**config.mk**
```make
export PLATFORM = asap7
export DESIGN_NAME = wishbone_dma_flat
export DESIGN_NICKNAME = d
export VERILOG_FILES = /design/src/rtl/wishbone_dma_if.sv /design/src/rtl/wishbone_dma.sv /design/src/flat_wrapper.sv
export SDC_FILE = /design/constraint.sdc
export NUM_CORES = 1
export LEC_CHECK = 0
export BUFFER_PORTS_ARGS = -buffer_cell BUFx2_ASAP7_75t_R
export CORE_ASPECT_RATIO = 1.1
export CORE_MARGIN = 2
export CORE_UTILIZATION = 58
export CORNER = BC
export DETAILED_ROUTE_END_ITERATION = 10
export GPL_TIMING_DRIVEN = 0
export HOLD_SLACK_MARGIN = 15.0
export MAX_ROUTING_LAYER = M5
export PLACE_DENSITY = 0.89
export SLEW_MARGIN = 20
export SYNTH_ARGS = -nofsm -noshare
export SYNTH_HDL_FRONTEND = slang
export SYNTH_SLANG_ARGS = --single-unit
```
**constraint.sdc**
```tcl
# times in ps, capacitances in fF
create_clock -name clk -period 370 [get_ports clk]
set_input_delay 55.5 -clock clk [delete_from_list [all_inputs] [get_ports clk]]
set_output_delay 55.5 -clock clk [all_outputs]
set_load 2 [all_outputs]
```
**src/rtl/wishbone_dma_if.sv**
```systemverilog
// Pipelined Wishbone bundle shared by the CPU config path and the DMA copy path.
// The master drives requests and write data; the slave drives responses and read data.
interface wishbone_interface;
    logic        cyc;
    logic        stb;
    logic [31:0] adr;
    logic [3:0]  sel;
    logic        we;
    logic [31:0] dat_mosi;
    logic [31:0] dat_miso;
    logic        ack;
    logic        stall;
    logic        err;

    modport master (
        output cyc, stb, adr, sel, we, dat_mosi,
        input  dat_miso, ack, stall, err
    );

    modport slave (
        input  cyc, stb, adr, sel, we, dat_mosi,
        output dat_miso, ack, stall, err
    );
endinterface

```
**src/rtl/wishbone_dma.sv**
```systemverilog
// Memory-to-memory word copy engine: CPU programs SRC/DST/LEN/CTRL over a slave window,
// and the engine copies one word at a time over its own Wishbone master port.
module wishbone_dma #(
    parameter logic [31:0] ADDRESS = 32'h0,
    parameter logic [31:0] SIZE    = 32'h10
) (
    input  logic              clk,
    input  logic              rst_n,
    wishbone_interface.slave  config_port,
    wishbone_interface.master dma_port,
    output logic              interrupt
);

    typedef enum logic [2:0] {StIdle, StRdReq, StRdWait, StWrReq, StWrWait} state_e;

    state_e      state_q;
    logic [31:0] src_q, dst_q, len_q;
    logic        busy_q, done_q, error_q, irq_en_q;

    logic        cfg_ack_q;
    logic [31:0] cfg_rdata_q;

    logic        m_cyc_q, m_stb_q, m_we_q;
    logic [31:0] m_adr_q, m_dat_q;
    logic [3:0]  m_sel_q;

    logic [31:0] offset;
    logic        in_window, cfg_req, cfg_wr, start_req;
    logic [1:0]  reg_idx;
    logic [31:0] rdata;

    assign offset    = config_port.adr - ADDRESS;
    assign in_window = offset < SIZE;
    assign reg_idx   = offset[3:2];
    assign cfg_req   = config_port.cyc & config_port.stb;
    assign cfg_wr    = cfg_req & config_port.we & (config_port.sel == 4'hF) & in_window;
    assign start_req = cfg_wr & (reg_idx == 2'd3) & config_port.dat_mosi[0] & ~busy_q;

    always_comb begin
        rdata = '0;
        if (in_window) begin
            case (reg_idx)
                2'd0:    rdata = src_q;
                2'd1:    rdata = dst_q;
                2'd2:    rdata = len_q;
                default: rdata = {27'd0, irq_en_q, error_q, done_q, busy_q, 1'b0};
            endcase
        end
    end

    // Slave side never stalls: every request is answered exactly one cycle later.
    always_ff @(posedge clk or negedge rst_n) begin
        if (!rst_n) begin
            cfg_ack_q   <= 1'b0;
            cfg_rdata_q <= '0;
        end else begin
            cfg_ack_q <= cfg_req;
            if (cfg_req) begin
                cfg_rdata_q <= rdata;
            end
        end
    end

    assign config_port.ack      = cfg_ack_q;
    assign config_port.dat_miso = cfg_rdata_q;
    assign config_port.stall    = 1'b0;
    assign config_port.err      = 1'b0;

    // Register writes come first so that hardware updates later in this block win over W1C.
    always_ff @(posedge clk or negedge rst_n) begin
        if (!rst_n) begin
            state_q  <= StIdle;
            src_q    <= '0;
            dst_q    <= '0;
            len_q    <= '0;
            busy_q   <= 1'b0;
            done_q   <= 1'b0;
            error_q  <= 1'b0;
            irq_en_q <= 1'b0;
            m_cyc_q  <= 1'b0;
            m_stb_q  <= 1'b0;
            m_we_q   <= 1'b0;
            m_adr_q  <= '0;
            m_sel_q  <= '0;
            m_dat_q  <= '0;
        end else begin
            if (cfg_wr && !busy_q) begin
                case (reg_idx)
                    2'd0:    src_q <= {config_port.dat_mosi[31:2], 2'b00};
                    2'd1:    dst_q <= {config_port.dat_mosi[31:2], 2'b00};
                    2'd2:    len_q <= config_port.dat_mosi;
                    default: ;
                endcase
            end
            if (cfg_wr && reg_idx == 2'd3) begin
                if (config_port.dat_mosi[2]) done_q  <= 1'b0;
                if (config_port.dat_mosi[3]) error_q <= 1'b0;
                irq_en_q <= config_port.dat_mosi[4];
            end

            case (state_q)
                StIdle: begin
                    if (start_req) begin
                        if (len_q != 32'd0) begin
                            busy_q  <= 1'b1;
                            state_q <= StRdReq;
                            m_cyc_q <= 1'b1;
                            m_stb_q <= 1'b1;
                            m_we_q  <= 1'b0;
                            m_adr_q <= src_q;
                            m_sel_q <= 4'hF;
                        end else begin
                            done_q <= 1'b1;
                        end
                    end
                end
                StRdReq: begin
                    if (!dma_port.stall) begin
                        m_stb_q <= 1'b0;
                        state_q <= StRdWait;
                    end
                end
                StRdWait: begin
                    if (dma_port.err) begin
                        m_cyc_q <= 1'b0;
                        m_stb_q <= 1'b0;
                        m_we_q  <= 1'b0;
                        m_sel_q <= '0;
                        busy_q  <= 1'b0;
                        error_q <= 1'b1;
                        state_q <= StIdle;
                    end else if (dma_port.ack) begin
                        m_dat_q <= dma_port.dat_miso;
                        m_stb_q <= 1'b1;
                        m_we_q  <= 1'b1;
                        m_adr_q <= dst_q;
                        state_q <= StWrReq;
                    end
                end
                StWrReq: begin
                    if (!dma_port.stall) begin
                        m_stb_q <= 1'b0;
                        state_q <= StWrWait;
                    end
                end
                StWrWait: begin
                    if (dma_port.err) begin
                        m_cyc_q <= 1'b0;
                        m_stb_q <= 1'b0;
                        m_we_q  <= 1'b0;
                        m_sel_q <= '0;
                        busy_q  <= 1'b0;
                        error_q <= 1'b1;
                        state_q <= StIdle;
                    end else if (dma_port.ack) begin
                        src_q <= src_q + 32'd4;
                        dst_q <= dst_q + 32'd4;
                        len_q <= len_q - 32'd1;
                        if (len_q == 32'd1) begin
                            m_cyc_q <= 1'b0;
                            m_we_q  <= 1'b0;
                            m_sel_q <= '0;
                            busy_q  <= 1'b0;
                            done_q  <= 1'b1;
                            state_q <= StIdle;
                        end else begin
                            m_stb_q <= 1'b1;
                            m_we_q  <= 1'b0;
                            m_adr_q <= src_q + 32'd4;
                            state_q <= StRdReq;
                        end
                    end
                end
                default: state_q <= StIdle;
            endcase
        end
    end

    assign dma_port.cyc      = m_cyc_q;
    assign dma_port.stb      = m_stb_q;
    assign dma_port.we       = m_we_q;
    assign dma_port.adr      = m_adr_q;
    assign dma_port.sel      = m_sel_q;
    assign dma_port.dat_mosi = m_dat_q;

    assign interrupt = irq_en_q & (done_q | error_q);

endmodule

```
**src/flat_wrapper.sv**
```systemverilog
// flat-port wrapper written by rule: the top's interface ports become plain ports
module wishbone_dma_flat 
#(
    parameter logic [31:0] ADDRESS = 32'h0,
    parameter logic [31:0] SIZE    = 32'h10
)
  (clk, rst_n, interrupt, config_port_cyc, config_port_stb, config_port_adr, config_port_sel, config_port_we, config_port_dat_mosi, config_port_dat_miso, config_port_ack, config_port_stall, config_port_err, dma_port_cyc, dma_port_stb, dma_port_adr, dma_port_sel, dma_port_we, dma_port_dat_mosi, dma_port_dat_miso, dma_port_ack, dma_port_stall, dma_port_err);
  wishbone_interface config_port_i ();
  wishbone_interface dma_port_i ();
  input  logic clk;
  input  logic rst_n;
  output logic interrupt;
  input wire logic [$bits(config_port_i.cyc)-1:0] config_port_cyc;
  input wire logic [$bits(config_port_i.stb)-1:0] config_port_stb;
  input wire logic [$bits(config_port_i.adr)-1:0] config_port_adr;
  input wire logic [$bits(config_port_i.sel)-1:0] config_port_sel;
  input wire logic [$bits(config_port_i.we)-1:0] config_port_we;
  input wire logic [$bits(config_port_i.dat_mosi)-1:0] config_port_dat_mosi;
  output wire logic [$bits(config_port_i.dat_miso)-1:0] config_port_dat_miso;
  output wire logic [$bits(config_port_i.ack)-1:0] config_port_ack;
  output wire logic [$bits(config_port_i.stall)-1:0] config_port_stall;
  output wire logic [$bits(config_port_i.err)-1:0] config_port_err;
  output wire logic [$bits(dma_port_i.cyc)-1:0] dma_port_cyc;
  output wire logic [$bits(dma_port_i.stb)-1:0] dma_port_stb;
  output wire logic [$bits(dma_port_i.adr)-1:0] dma_port_adr;
  output wire logic [$bits(dma_port_i.sel)-1:0] dma_port_sel;
  output wire logic [$bits(dma_port_i.we)-1:0] dma_port_we;
  output wire logic [$bits(dma_port_i.dat_mosi)-1:0] dma_port_dat_mosi;
  input wire logic [$bits(dma_port_i.dat_miso)-1:0] dma_port_dat_miso;
  input wire logic [$bits(dma_port_i.ack)-1:0] dma_port_ack;
  input wire logic [$bits(dma_port_i.stall)-1:0] dma_port_stall;
  input wire logic [$bits(dma_port_i.err)-1:0] dma_port_err;
  assign config_port_i.cyc = config_port_cyc;
  assign config_port_i.stb = config_port_stb;
  assign config_port_i.adr = config_port_adr;
  assign config_port_i.sel = config_port_sel;
  assign config_port_i.we = config_port_we;
  assign config_port_i.dat_mosi = config_port_dat_mosi;
  assign config_port_dat_miso = config_port_i.dat_miso;
  assign config_port_ack = config_port_i.ack;
  assign config_port_stall = config_port_i.stall;
  assign config_port_err = config_port_i.err;
  assign dma_port_cyc = dma_port_i.cyc;
  assign dma_port_stb = dma_port_i.stb;
  assign dma_port_adr = dma_port_i.adr;
  assign dma_port_sel = dma_port_i.sel;
  assign dma_port_we = dma_port_i.we;
  assign dma_port_dat_mosi = dma_port_i.dat_mosi;
  assign dma_port_i.dat_miso = dma_port_dat_miso;
  assign dma_port_i.ack = dma_port_ack;
  assign dma_port_i.stall = dma_port_stall;
  assign dma_port_i.err = dma_port_err;
  wishbone_dma #(.ADDRESS(ADDRESS), .SIZE(SIZE)) u_core (.clk(clk), .rst_n(rst_n), .config_port(config_port_i), .dma_port(dma_port_i), .interrupt(interrupt));
endmodule
```
# Yosys cells after proc, flatten, opt, wreduce, memory -nomap -nowiden
# Cells that the tools add are included.
# totals
ff_bits	206
inputBits	108
# classes
addsub	3
n_lt_le_gt_ge	1
eq_ne	24
n_mux	73
n_bitwise	11
reduce_logical	16
# op_table
cell	count
32-bit 2-to-1 mux	23
32-bit one-hot mux with 3 select lines	2
32-bit by 3-bit adder with 32-bit output (second input constant)	2
32-bit by 1-bit equality test with 1-bit output (second input constant)	1
32-bit by 5-bit < comparator with 1-bit output (second input constant)	1
32-bit nonzero test	1
32-bit by 1-bit subtractor with 32-bit output (second input constant)	1
1-bit 2-to-1 mux	28
3-bit 2-to-1 mux	8
4-bit 2-to-1 mux	6
2-bit inequality test (second input constant)	9
3-bit one-hot mux with 5 select lines	1
4-bit one-hot mux with 3 select lines	1
6-bit AND reduction	2
3-bit inequality test (second input constant)	3
1-bit bitwise AND	8
8-bit AND reduction	1
7-bit AND reduction	1
3-bit by 2-bit equality test with 1-bit output (second input constant)	2
1-bit one-hot mux with 3 select lines	2
5-bit AND reduction	1
2-bit equality test (second input constant)	2
4-bit equality test (second input constant)	1
2-bit by 1-bit inequality test with 1-bit output (second input constant)	2
16 further kinds	19

# Longest topological paths before layout
# Gate-level depths: netlist of the first run.
# logic_depth
depth_word	10
depth_mapped	10

# Least setup slack after synthesis of the first run
# No wires, ideal clock.
# synth_path
kind	input-to-reg
start	input config_port_adr[16]
end	register u_core.dst_q[12]
arrival_time_ps	271.5
setup_slack_ps	83.7
path_stages	8
cell_sequence	OR4x1 -> OR5x1 -> OR3x1 -> OR4x1 -> AND2x2 -> BUFx2 -> AOI21x1 -> OA222x2
# synth_between
elab_chain_len	7
# synth_lines
element	line	source
start: declaration	flat_wrapper.sv:15	input wire logic [$bits(config_port_i.adr)-1:0] config_port_adr;
32-bit by 5-bit < comparator with 1-bit output *	wishbone_dma.sv:33	assign in_window = offset < SIZE;
1-bit bitwise AND *	wishbone_dma.sv:36	assign cfg_wr = cfg_req & config_port.we & (config_port.sel == 4'hF) & in_window;
1-bit logical AND *	wishbone_dma.sv:87	if (cfg_wr && !busy_q) begin
32-bit 2-to-1 mux *	wishbone_dma.sv:87	
32-bit 2-to-1 mux	wishbone_dma.sv:155	end else if (dma_port.ack) begin
32-bit 2-to-1 mux	wishbone_dma.sv:147	if (dma_port.err) begin
32-bit 2-to-1 mux *	wishbone_dma.sv:101	case (state_q)
end signal: assignment	wishbone_dma.sv:90	2'd1: dst_q <= {config_port.dat_mosi[31:2], 2'b00};
end signal: assignment	wishbone_dma.sv:157	dst_q <= dst_q + 32'd4;
end: declaration	wishbone_dma.sv:17	logic [31:0] src_q, dst_q, len_q;
# Every way passes the cells marked *; elsewhere a longest branch is shown, timed or not.
# A chain may end at the register's enable or synchronous reset.

# Worst setup path after layout of the first run
# layout_path
start	register u_core.len_q[19]
end	register u_core.m_adr_q[26], in the netlist u_core.dma_port.adr[26]
# layout_between
elab_chain_len	3
word_cells_on_any_way	5
cone_classes	eq/ne (3); reduce/logical (2)
# layout_lines
element	line	source
start: declaration	wishbone_dma.sv:17	
start signal: assignment	wishbone_dma.sv:91	2'd2: len_q <= config_port.dat_mosi;
start signal: assignment	wishbone_dma.sv:158	len_q <= len_q - 32'd1;
32-bit by 1-bit equality test with 1-bit output / 32-bit nonzero test (equally long branches)	wishbone_dma.sv:159, wishbone_dma.sv:104	
2-bit inequality test (no source line) / 2-bit by 1-bit inequality test with 1-bit output (equally long branches)	--	
8-bit AND reduction (no source line) *	--	
end signal: assignment	wishbone_dma.sv:110	m_adr_q <= src_q;
end signal: assignment	wishbone_dma.sv:136	m_adr_q <= dst_q;
end signal: assignment	wishbone_dma.sv:169	m_adr_q <= src_q + 32'd4;
end: declaration	wishbone_dma.sv:24	logic [31:0] m_adr_q, m_dat_q;
# Marked as above.

==> results of run 1 <==
## placed cells by master (no fill, tap or decap), types with 37 or more instances in the layout
cell           n
BUFx2        410
OA21x2        39
NAND2x1       86
AO21x1       184
AO32x1        54
AND3x1        72
DFFASRHQNx1  202
OA211x2       38
INVx1        204
AO22x1        46
NOR2x1        37
TIEHIx1      202
## cell families (layout without fill, tap and decap cells)
group	count (synthesis)	count (layout)	synth area share [%]
buffers and inverters	298	663	9.11
DFF	202	202	43.7
and+or+nand+nor	343	343	18.0
AOI/OAI and AO/OA	451	451	28.3
xor gates and xnor gates	8	8	0.757
other	2	204	0.0499
## flip-flops by register name, indices dropped and copies added (netlist names)
name and flops:
u_core.config_port.ack 1, u_core.config_port.dat_miso 32, u_core.dma_port.adr 32, u_core.dma_port.dat_mosi 32
u_core.dma_port.sel 1, u_core.dma_port.stb 1, u_core.dma_port.we 1, u_core.done_q 1
u_core.dst_q 32, u_core.error_q 1, u_core.irq_en_q 1, u_core.len_q 32
u_core.src_q 32, u_core.state_q 3
## metrics by stage
step / worst slack (ps) / hold slack (ps)
after CTS: 59.5 / 15.1
after detailed placement: 44.0 / 39.2
final: 50.1 / 16.9
after global routing: 46.5 / 15.0
after floorplan: 83.7 / 37.1
after global placement: 45.6 / 38.5
## power by group through the flow
stage / Clock (mW) / Combinational, mW / Sequential, mW
after global routing: 0.791 / 1.54 / 1.04
after global placement: 0 / 1.42 / 1.04
after detailed placement: 0 / 1.44 / 1.04
after floorplan: 0 / 1.07 / 1.03
after CTS: 0.762 / 1.47 / 1.03
final: 0.768 / 1.49 / 1.03
## worst max-delay path by stage
stage	slack (ps)	to	cells after the start
6_report	50	u_core.dma_port.adr[26]	8
5_1_grt	47	u_core.dma_port.adr[26]	8
4_1_cts	59	u_core.dma_port.adr[26]	8
3_5_place_dp	44	u_core.dst_q[22]	9
3_3_place_gp	46	u_core.dst_q[22]	9
2_1_floorplan	84	u_core.dst_q[12]	8
## Yosys cell counts, types with 4 or more instances
cell / instances
AO32x1: 54
XNOR2x2: 4
OAI21x1: 14
AND2x2: 29
AOI21x1: 21
OA21x2: 39
OA222x2: 7
INVx1: 204
DFFASRHQNx1: 202
BUFx2: 85
AND5x1: 7
AO221x1: 23
AND4x1: 15
OAI22x1: 11
AOI211x1: 7
OR2x2: 21
BUFx3: 8
AO21x1: 184
OR4x1: 20
AND3x1: 72
AO22x1: 46
OR3x1: 35
NAND2x1: 86
NOR2x1: 37
OA211x2: 38
OR5x1: 13
## layout make-up
| cell class | count | area share (%) |
|---|---|---|
| multi-input combinational | 802 | 37.8 |
| sequential | 202 | 35.0 |
| timing repair buffer | 321 | 11.0 |
| inverter | 204 | 4.08 |
| tie | 204 | 4.08 |
| buffer | 94 | 3.22 |
| clock buffer | 42 | 3.04 |
| tap | 132 | 1.76 |
| clock inverter | 2 | 0.0667 |
## worst reg2reg max path: cells and delay by family (launching register included)
family / cells / stage delay, ps
compound gates: 2 / 56
buf+inv: 2 / 58
flops: 1 / 54
simple gates: 4 / 136
## per-layer routing
metal  GRT usage, %  vias up
M2             31.1     8495
M5             4.17        0
M3             29.0     2042
M7                -        -
M4             4.43      251
M6                -        0
M1                -     5497
==> impl_metrics.tcl, run 1 <==
set metrics [dict create \
    yosys_warnings 1 \
    synth-seq-cells 202 \
    drc 0 \
    syn_area_per_cell_um2 0.134 \
    grt_pass1_wl_mm 8.16 \
    fill_cells 1426 \
    critical_path.startpoint "u_core.len_q[19]" \
    die-area_um2 457 \
    crit_path_end_kind "flip-flop" \
    hpwl_mm 4.19 \
    multi_input_area_um2 82.5 \
    drive_gt1_share_pct 32.3 \
    avgRoutedWirePerCell_um 2.81 \
    crit_buf_inv 2 \
    cp_max_fo 10 \
    worstSkewPairLatency_ps 74 \
    clk_pin_slew_ps 13 \
    grt_pass1_vias 14100 \
    min_from "dma_port_stall" \
    synthToLayoutAreaGrowth_pct 24.8 \
    synth_top_cell_area_share_pct 43.7 \
    fin_area_um2 219 \
    cts_num_sinks 202 \
    m4_wirelength_mm 1.14 \
    slew_violations 0 \
    drt_iter0_markers 564 \
    synth_area_um2 175 \
    setup_tns_ps 0 \
    hold_class "in -> reg" \
    r2r_slack_ps 50 \
    regArea_um2 76.6 \
    fin_skew_ps 6.47 \
    cts_tree "built" \
    yosysUniqueCellTypes 40 \
    cts_setup_buffers 0 \
    fin_util_pct 74.5 \
    wl_m3_mm 2.66 \
    clock_power_share_pct 23.3 \
    top_layer "M5" \
    crit_family "simple AND/OR/NAND/NOR gates" \
    io_pins 215 \
    vias 16300 \
    period_needed_ps 320 \
    fin_total_pwr_mw 3.29 \
    p_sw_mw 1.25 \
    initial_core_util_pct 59.7 \
    crit_type "reg -> reg" \
    synth_top_area_cell "DFFASRHQNx1" \
    gp_congestion 0.764 \
    rsz0062_at_grt "no" \
    postCtsResizedCells 0 \
    tightest_slew_ps 184 \
    core_um2 293 \
    final_hold_viol_count 0 \
    cap_violations 0 \
    sw_frac_of_total_pct 37.9 \
    h-tree-depth 1 \
    worstHoldEndpoint "u_core.state_q[0]" \
    antenna_left 0 \
    max-slew-margin-rel_pct 42.6 \
    root_buffer "BUFx4" \
    port_buffers 208 \
    grt_max_degree 69 \
    wl_m2_mm 1.52 \
    synth_flop_cell "DFFASRHQNx1" \
    synth_area_leaders "DFFASRHQNx1, AO21x1, INVx1" \
    clock_path_buffers 3 \
    peakVddDrop_uv 11600 \
    leakage_nw 113 \
    setup_violations 0 \
    path_cells "AND3x1 -> AND4x1 -> AND5x1 -> OA21x2 -> OR4x1 -> BUFx2 -> BUFx3 -> OA31x2" \
    ctsHoldBuffers 94 \
    vias_per_cell 8.13 \
    outcome "finished, final reports clean" \
    seqPwrFrac_pct 31.3 \
    routed_wl_mm 5.62 \
    max_freq_mhz 3130 \
    final_cells 2003 \
    die_h_um 22.2 \
    dp_cells 1848 \
    synthCells 1304 \
    intPower_mw 2.04 \
    period_share_pct 86.5 \
    hold_depth 4 \
    p_comb_share_pct 45.3 \
    placed_cell_area_um2 204 \
    n_antenna_cell 0 \
    slowest_delay_ps 54 \
    r2r-end "u_core.dma_port.adr[26]" \
    overflow 0 \
    first_pass_iters 6 \
    synthArstFlopShare_pct 100 \
    die_w_um 20.6 \
    worst_ep_arrival_time_ps 377 \
    start_kind "flip-flop" \
    numCtsBuffers 24 \
    worstPathRequired_ps 427 \
    row_count 66 \
    fin_nets 1961 \
    slowest_stage "DFFASRHQNx1" \
    rr_worst_depth 8 \
    grt_usage_pct 18.3 \
    r2r_start "u_core.len_q[19]" \
    yosysSeqAreaShare_pct 43.7 \
    p_per_area_mw_per_mm2 15100 \
]
No activity file was read; power rests on OpenSTA's default activity.
==> inputs of run 2 (changes only) <==
==> constraint.sdc (replaced) <==
# times in ps, capacitances in fF
create_clock -name clk -period 335 [get_ports clk]
set_input_delay 50.25 -clock clk [delete_from_list [all_inputs] [get_ports clk]]
set_output_delay 50.25 -clock clk [all_outputs]
set_load 2 [all_outputs]
==> impl_metrics.tcl, run 2 (same netlist as run 1, synthesis figures left out) <==
set metrics [dict create \
    numCtsBuffers 24 \
    grt_util_m4_pct 4.38 \
    fin_total_pwr_mw 3.65 \
    port_buffers 208 \
    slew_violations 0 \
    setup_tns_ps 0 \
    crit_path_end_kind "flip-flop" \
    hold_ws_ps 15.8 \
    overflow 0 \
    top_usage_layer "M2" \
    placed_cell_area_um2 204 \
    grt_pass1_vias 14300 \
    grtUsagem2_pct 31.9 \
    grt_pass1_wl_mm 8.34 \
    tightest_slew_ps 189 \
    routed_wl_mm 5.71 \
    period_needed_ps 320 \
    pre_cts_ws_ps 14.2 \
    intPower_mw 2.26 \
    dp_cells 1848 \
    io_pins 215 \
    clock_power_share_pct 23.3 \
    m4_wirelength_mm 1.11 \
    slowest_stage "DFFASRHQNx1" \
    die-area_um2 457 \
    p_comb_share_pct 45.5 \
    path_cells "AND3x1 -> AND4x1 -> AND5x1 -> OA21x2 -> OR4x1 -> BUFx2 -> BUFx3 -> OA31x2" \
    final_cells 2025 \
    clk_pin_slew_ps 13 \
    row_count 66 \
    grt_usage_pct 18.7 \
    antenna_left 0 \
    worstPathRequired_ps 393 \
    rsz0062_at_grt "no" \
    initial_core_util_pct 59.7 \
    timing.final.ws_setup_ps 15.4 \
    vias 16400 \
    die_h_um 22.2 \
    crit_buf_inv 2 \
    drc 0 \
    hpwl_mm 4.19 \
    hold_class "in -> reg" \
    sw_frac_of_total_pct 37.9 \
    slowest_delay_ps 54 \
    fill_cells 1415 \
    drt_iter0_markers 566 \
    setup_violations 0 \
    h-tree-depth 1 \
    drive_gt1_share_pct 33.1 \
    fin_nets 1983 \
    leakage_nw 114 \
    cap_violations 0 \
    core_um2 293 \
    n_antenna_cell 0 \
    root_buffer "BUFx4" \
    cts_num_sinks 202 \
    first_pass_iters 5 \
    cts_tree "built" \
    outcome "finished, final reports clean" \
    p_per_area_mw_per_mm2 16600 \
    final_hold_viol_count 0 \
    grt_max_degree 69 \
    peakVddDrop_uv 12900 \
    clock_path_buffers 3 \
    seqPwrFrac_pct 31.2 \
    wl_m2_mm 1.56 \
    max-slew-margin-rel_pct 41.0 \
    p_sw_mw 1.38 \
    max_freq_mhz 3130 \
    fin_area_um2 220 \
    period_share_pct 95.4 \
    wl_m3_mm 2.73 \
    layout_common_cells "BUFx2, INVx1, DFFASRHQNx1, TIEHIx1, AO21x1" \
    worst_ep_arrival_time_ps 378 \
    worstSkewPairLatency_ps 74 \
    gp_congestion 0.764 \
    die_w_um 20.6 \
    crit_family "simple AND/OR/NAND/NOR gates" \
    grtUsagem3_pct 29.8 \
    fin_skew_ps 6.12 \
    final_common_cell "BUFx2" \
    synthToLayoutAreaGrowth_pct 25.7 \
    cp_max_fo 10 \
    vias_per_cell 8.08 \
    avgRoutedWirePerCell_um 2.82 \
    postCtsResizedCells 0 \
    fin_util_pct 75.0 \
    start_kind "flip-flop" \
    crit_type "reg -> reg" \
]
## run 2: cell count changes in the layout (fill, tap and decap cells not counted), sizes merged
| cell | before | now |
|---|---|---|
| BUF | 457 | 479 |
## run 2: worst paths after layout
check	slack, ps	start	to	depth (start not counted)
worst max-delay path	15	u_core.len_q[19]	u_core.dma_port.adr[26]	8
worst min-delay path	16	config_port_dat_mosi[9]	u_core.len_q[9]	4
min in group asynchronous	17	rst_n	u_core.error_q	4
max in group asynchronous	216	rst_n	u_core.done_q	5
worst max register to register	15	u_core.len_q[19]	u_core.dma_port.adr[26]	8
worst min register to register	39	u_core.dma_port.stb	u_core.dma_port.stb	1
## run 2: worst register-to-register path, stage delays in order (launching register included)
cell and delay [ps]:
DFFASRHQNx1 54, AND3x1 35, AND4x1 43, AND5x1 45, OA21x2 23, OR4x1 14, BUFx2 28, BUFx3 30
OA31x2 32
## run 2: layout make-up
type,count,area [um^2],area share [%]
Buffer,94,7.04,3.20
Clock buffer,42,6.65,3.02
Clock inverter,2,0.146,0.0662
Inverter,204,8.92,4.05
Multi-Input combinational cell,802,82.5,37.5
Sequential cell,202,76.6,34.8
Tap cell,132,3.85,1.75
Tie cell,204,8.92,4.05
Timing Repair Buffer,343,25.5,11.6
## run 2: per-layer routing
| metal | vias up | share of wire (%) |
|---|---|---|
| M7 | - | 0 |
| M6 | 0 | 0 |
| M5 | 0 | 5.5 |
| M4 | 268 | 19 |
| M3 | 2080 | 48 |
| M2 | 8481 | 27 |
| M1 | 5541 | - |
## run 2: power by group through the flow
stage	Clock (mW)	Sequential (mW)	Combinational, mW
2_1_floorplan	0	1.13	1.18
3_3_place_gp	0	1.15	1.57
3_5_place_dp	0	1.15	1.59
4_1_cts	0.842	1.14	1.64
5_1_grt	0.873	1.15	1.72
6_report	0.849	1.14	1.66
## run 2: what timing repair did
item | CTS | global route
setup buffers | 0 | 0
endpoints found under the hold margin | 197 | 4
hold buffers | 131 | 2
==> inputs of run 3 (changes only) <==
--- a/config.mk
+++ b/config.mk
@@ -6,15 +6,17 @@
 export NUM_CORES = 1
 export LEC_CHECK = 0
 export BUFFER_PORTS_ARGS = -buffer_cell BUFx2_ASAP7_75t_R
+export CELL_PAD_IN_SITES_DETAIL_PLACEMENT = 1
+export CELL_PAD_IN_SITES_GLOBAL_PLACEMENT = 1
 export CORE_ASPECT_RATIO = 1.1
 export CORE_MARGIN = 2
-export CORE_UTILIZATION = 58
+export CORE_UTILIZATION = 46
 export CORNER = BC
 export DETAILED_ROUTE_END_ITERATION = 10
 export GPL_TIMING_DRIVEN = 0
 export HOLD_SLACK_MARGIN = 15.0
 export MAX_ROUTING_LAYER = M5
-export PLACE_DENSITY = 0.89
+export PLACE_DENSITY = 0.88
 export SLEW_MARGIN = 20
 export SYNTH_ARGS = -nofsm -noshare
 export SYNTH_HDL_FRONTEND = slang
==> impl_metrics.tcl, run 3 (same netlist as run 1, synthesis figures left out) <==
set metrics [dict create \
    synthToLayoutAreaGrowth_pct 27.5 \
    max_freq_mhz 3160 \
    slowest_delay_ps 53 \
    start_kind "flip-flop" \
    io_pins 215 \
    routed_wl_mm 6.48 \
    cp_max_fo 10 \
    die_w_um 22.6 \
    pre_cts_ws_ps 6.52 \
    fin_area_um2 223 \
    grtUsagem3_pct 28.6 \
    core_um2 375 \
    top_usage_layer "M2" \
    setup_violations 0 \
    r2r_start "u_core.len_q[19]" \
    cp_num_cells 8 \
    postCtsResizedCells 0 \
    die-area_um2 553 \
    grt_pass1_vias 15000 \
    fin_skew_ps 6.23 \
    timing.final.ws_setup_ps 18.3 \
    cap_violations 0 \
    fin_total_pwr_mw 3.73 \
    period_needed_ps 317 \
    crit_family "simple AND/OR/NAND/NOR gates" \
    hold_class "in -> reg" \
    period_share_pct 94.5 \
    fin_nets 2012 \
    die_h_um 24.5 \
    grt_usage_pct 17.8 \
    critical_path.startpoint "u_core.len_q[19]" \
    vias 16400 \
    r2r-end "u_core.dma_port.adr[26]" \
    grt_pass1_wl_mm 9.31 \
    cts_num_sinks 202 \
    gp_congestion 0.750 \
    clk_pin_slew_ps 14 \
    outcome "finished, final reports clean" \
    final_hold_viol_count 0 \
    n_antenna_cell 0 \
    setup_tns_ps 0 \
    vias_per_cell 7.92 \
    layout_common_cells "BUFx2, INVx1, DFFASRHQNx1, TIEHIx1, AO21x1" \
    drive_gt1_share_pct 34.2 \
    tightest_slew_ps 135 \
    grtUsagem2_pct 29.5 \
    port_buffers 208 \
    max-slew-margin-rel_pct 57.9 \
    antenna_left 0 \
    slew_violations 0 \
    drt_iter0_markers 499 \
    cts_tree "built" \
    overflow 0 \
    peakVddDrop_uv 5610 \
    grt_max_degree 72 \
    initial_core_util_pct 46.7 \
    avgRoutedWirePerCell_um 3.13 \
    r2r_slack_ps 18 \
    placed_cell_area_um2 205 \
    hold_ws_ps 17.7 \
    grt_util_m4_pct 4.48 \
    final_common_cell "BUFx2" \
    h-tree-depth 1 \
    numCtsBuffers 25 \
    final_cells 2073 \
    p_per_area_mw_per_mm2 16700 \
    path_cells "AND3x1 -> AND4x1 -> AND5x1 -> OA21x2 -> OR4x1 -> BUFx2 -> BUFx3 -> OA31x2" \
    worstPathRequired_ps 397 \
    rsz0062_at_grt "no" \
    first_pass_iters 4 \
    root_buffer "BUFx4" \
    crit_buf_inv 2 \
    hpwl_mm 4.68 \
    rr_worst_depth 8 \
    leakage_nw 116 \
    critPathCapture "u_core.dma_port.adr[26]" \
    crit_type "reg -> reg" \
    fin_util_pct 59.6 \
    worstSkewPairLatency_ps 77 \
    fill_cells 2956 \
    drc 0 \
    slowest_stage "DFFASRHQNx1" \
    dp_cells 1867 \
    clock_path_buffers 3 \
    crit_path_end_kind "flip-flop" \
    worst_ep_arrival_time_ps 379 \
    row_count 75 \
]
==> run 3: cell types whose count changed in the layout (fill, tap and decap cells not counted), sizes merged <==
cell,delta
BUF,+30
==> run 3: layout make-up <==
type	count	area, um^2	area share [%]
Clock inverter	2	0.160	0.0718
Clock buffer	44	7.00	3.13
Tie cell	204	8.92	3.99
Sequential cell	202	76.6	34.3
Tap cell	150	4.37	1.96
Multi-Input combinational cell	802	82.5	37.0
Inverter	204	8.92	3.99
Buffer	94	7.04	3.15
Timing Repair Buffer	371	27.8	12.5
==> run 3: worst min path at each step <==
stage	start	endpoint	slack [ps]	cells after the start
after floorplan	rst_n	u_core.config_port.ack	33	0
after global placement	u_core.dma_port.stb	u_core.dma_port.stb	38	1
after detailed placement	u_core.dma_port.stb	u_core.dma_port.stb	39	1
after CTS	config_port_dat_mosi[23]	u_core.src_q[23]	15	4
after global routing	config_port_dat_mosi[20]	u_core.dst_q[20]	15	4
final	config_port_dat_mosi[3]	u_core.src_q[3]	18	4
==> run 3: per-layer routing <==
| layer | vias up | routed length [um] |
|---|---|---|
| M1 | 5601 | - |
| M2 | 9060 | 1990 |
| M3 | 1530 | 3150 |
| M4 | 217 | 1040 |
| M5 | 0 | 305 |
| M6 | 0 | 0 |
| M7 | - | 0 |
==> run 3: timing repair <==
| action | CTS | global route |
|---|---|---|
| hold endpoints to repair | 194 | 16 |
| setup buffers | 0 | 0 |
| hold buffers | 150 | 10 |
==> run 3: tightest hold or removal path: stages <==
cell and delay [ps]:
BUFx2 10, BUFx2 16, AO32x1 16, AO21x1 13
==> run 3: where the power goes <==
group,switching (mW),internal (mW)
combinational,0.931,0.766
sequential,0.144,1.00
clock,0.357,0.534
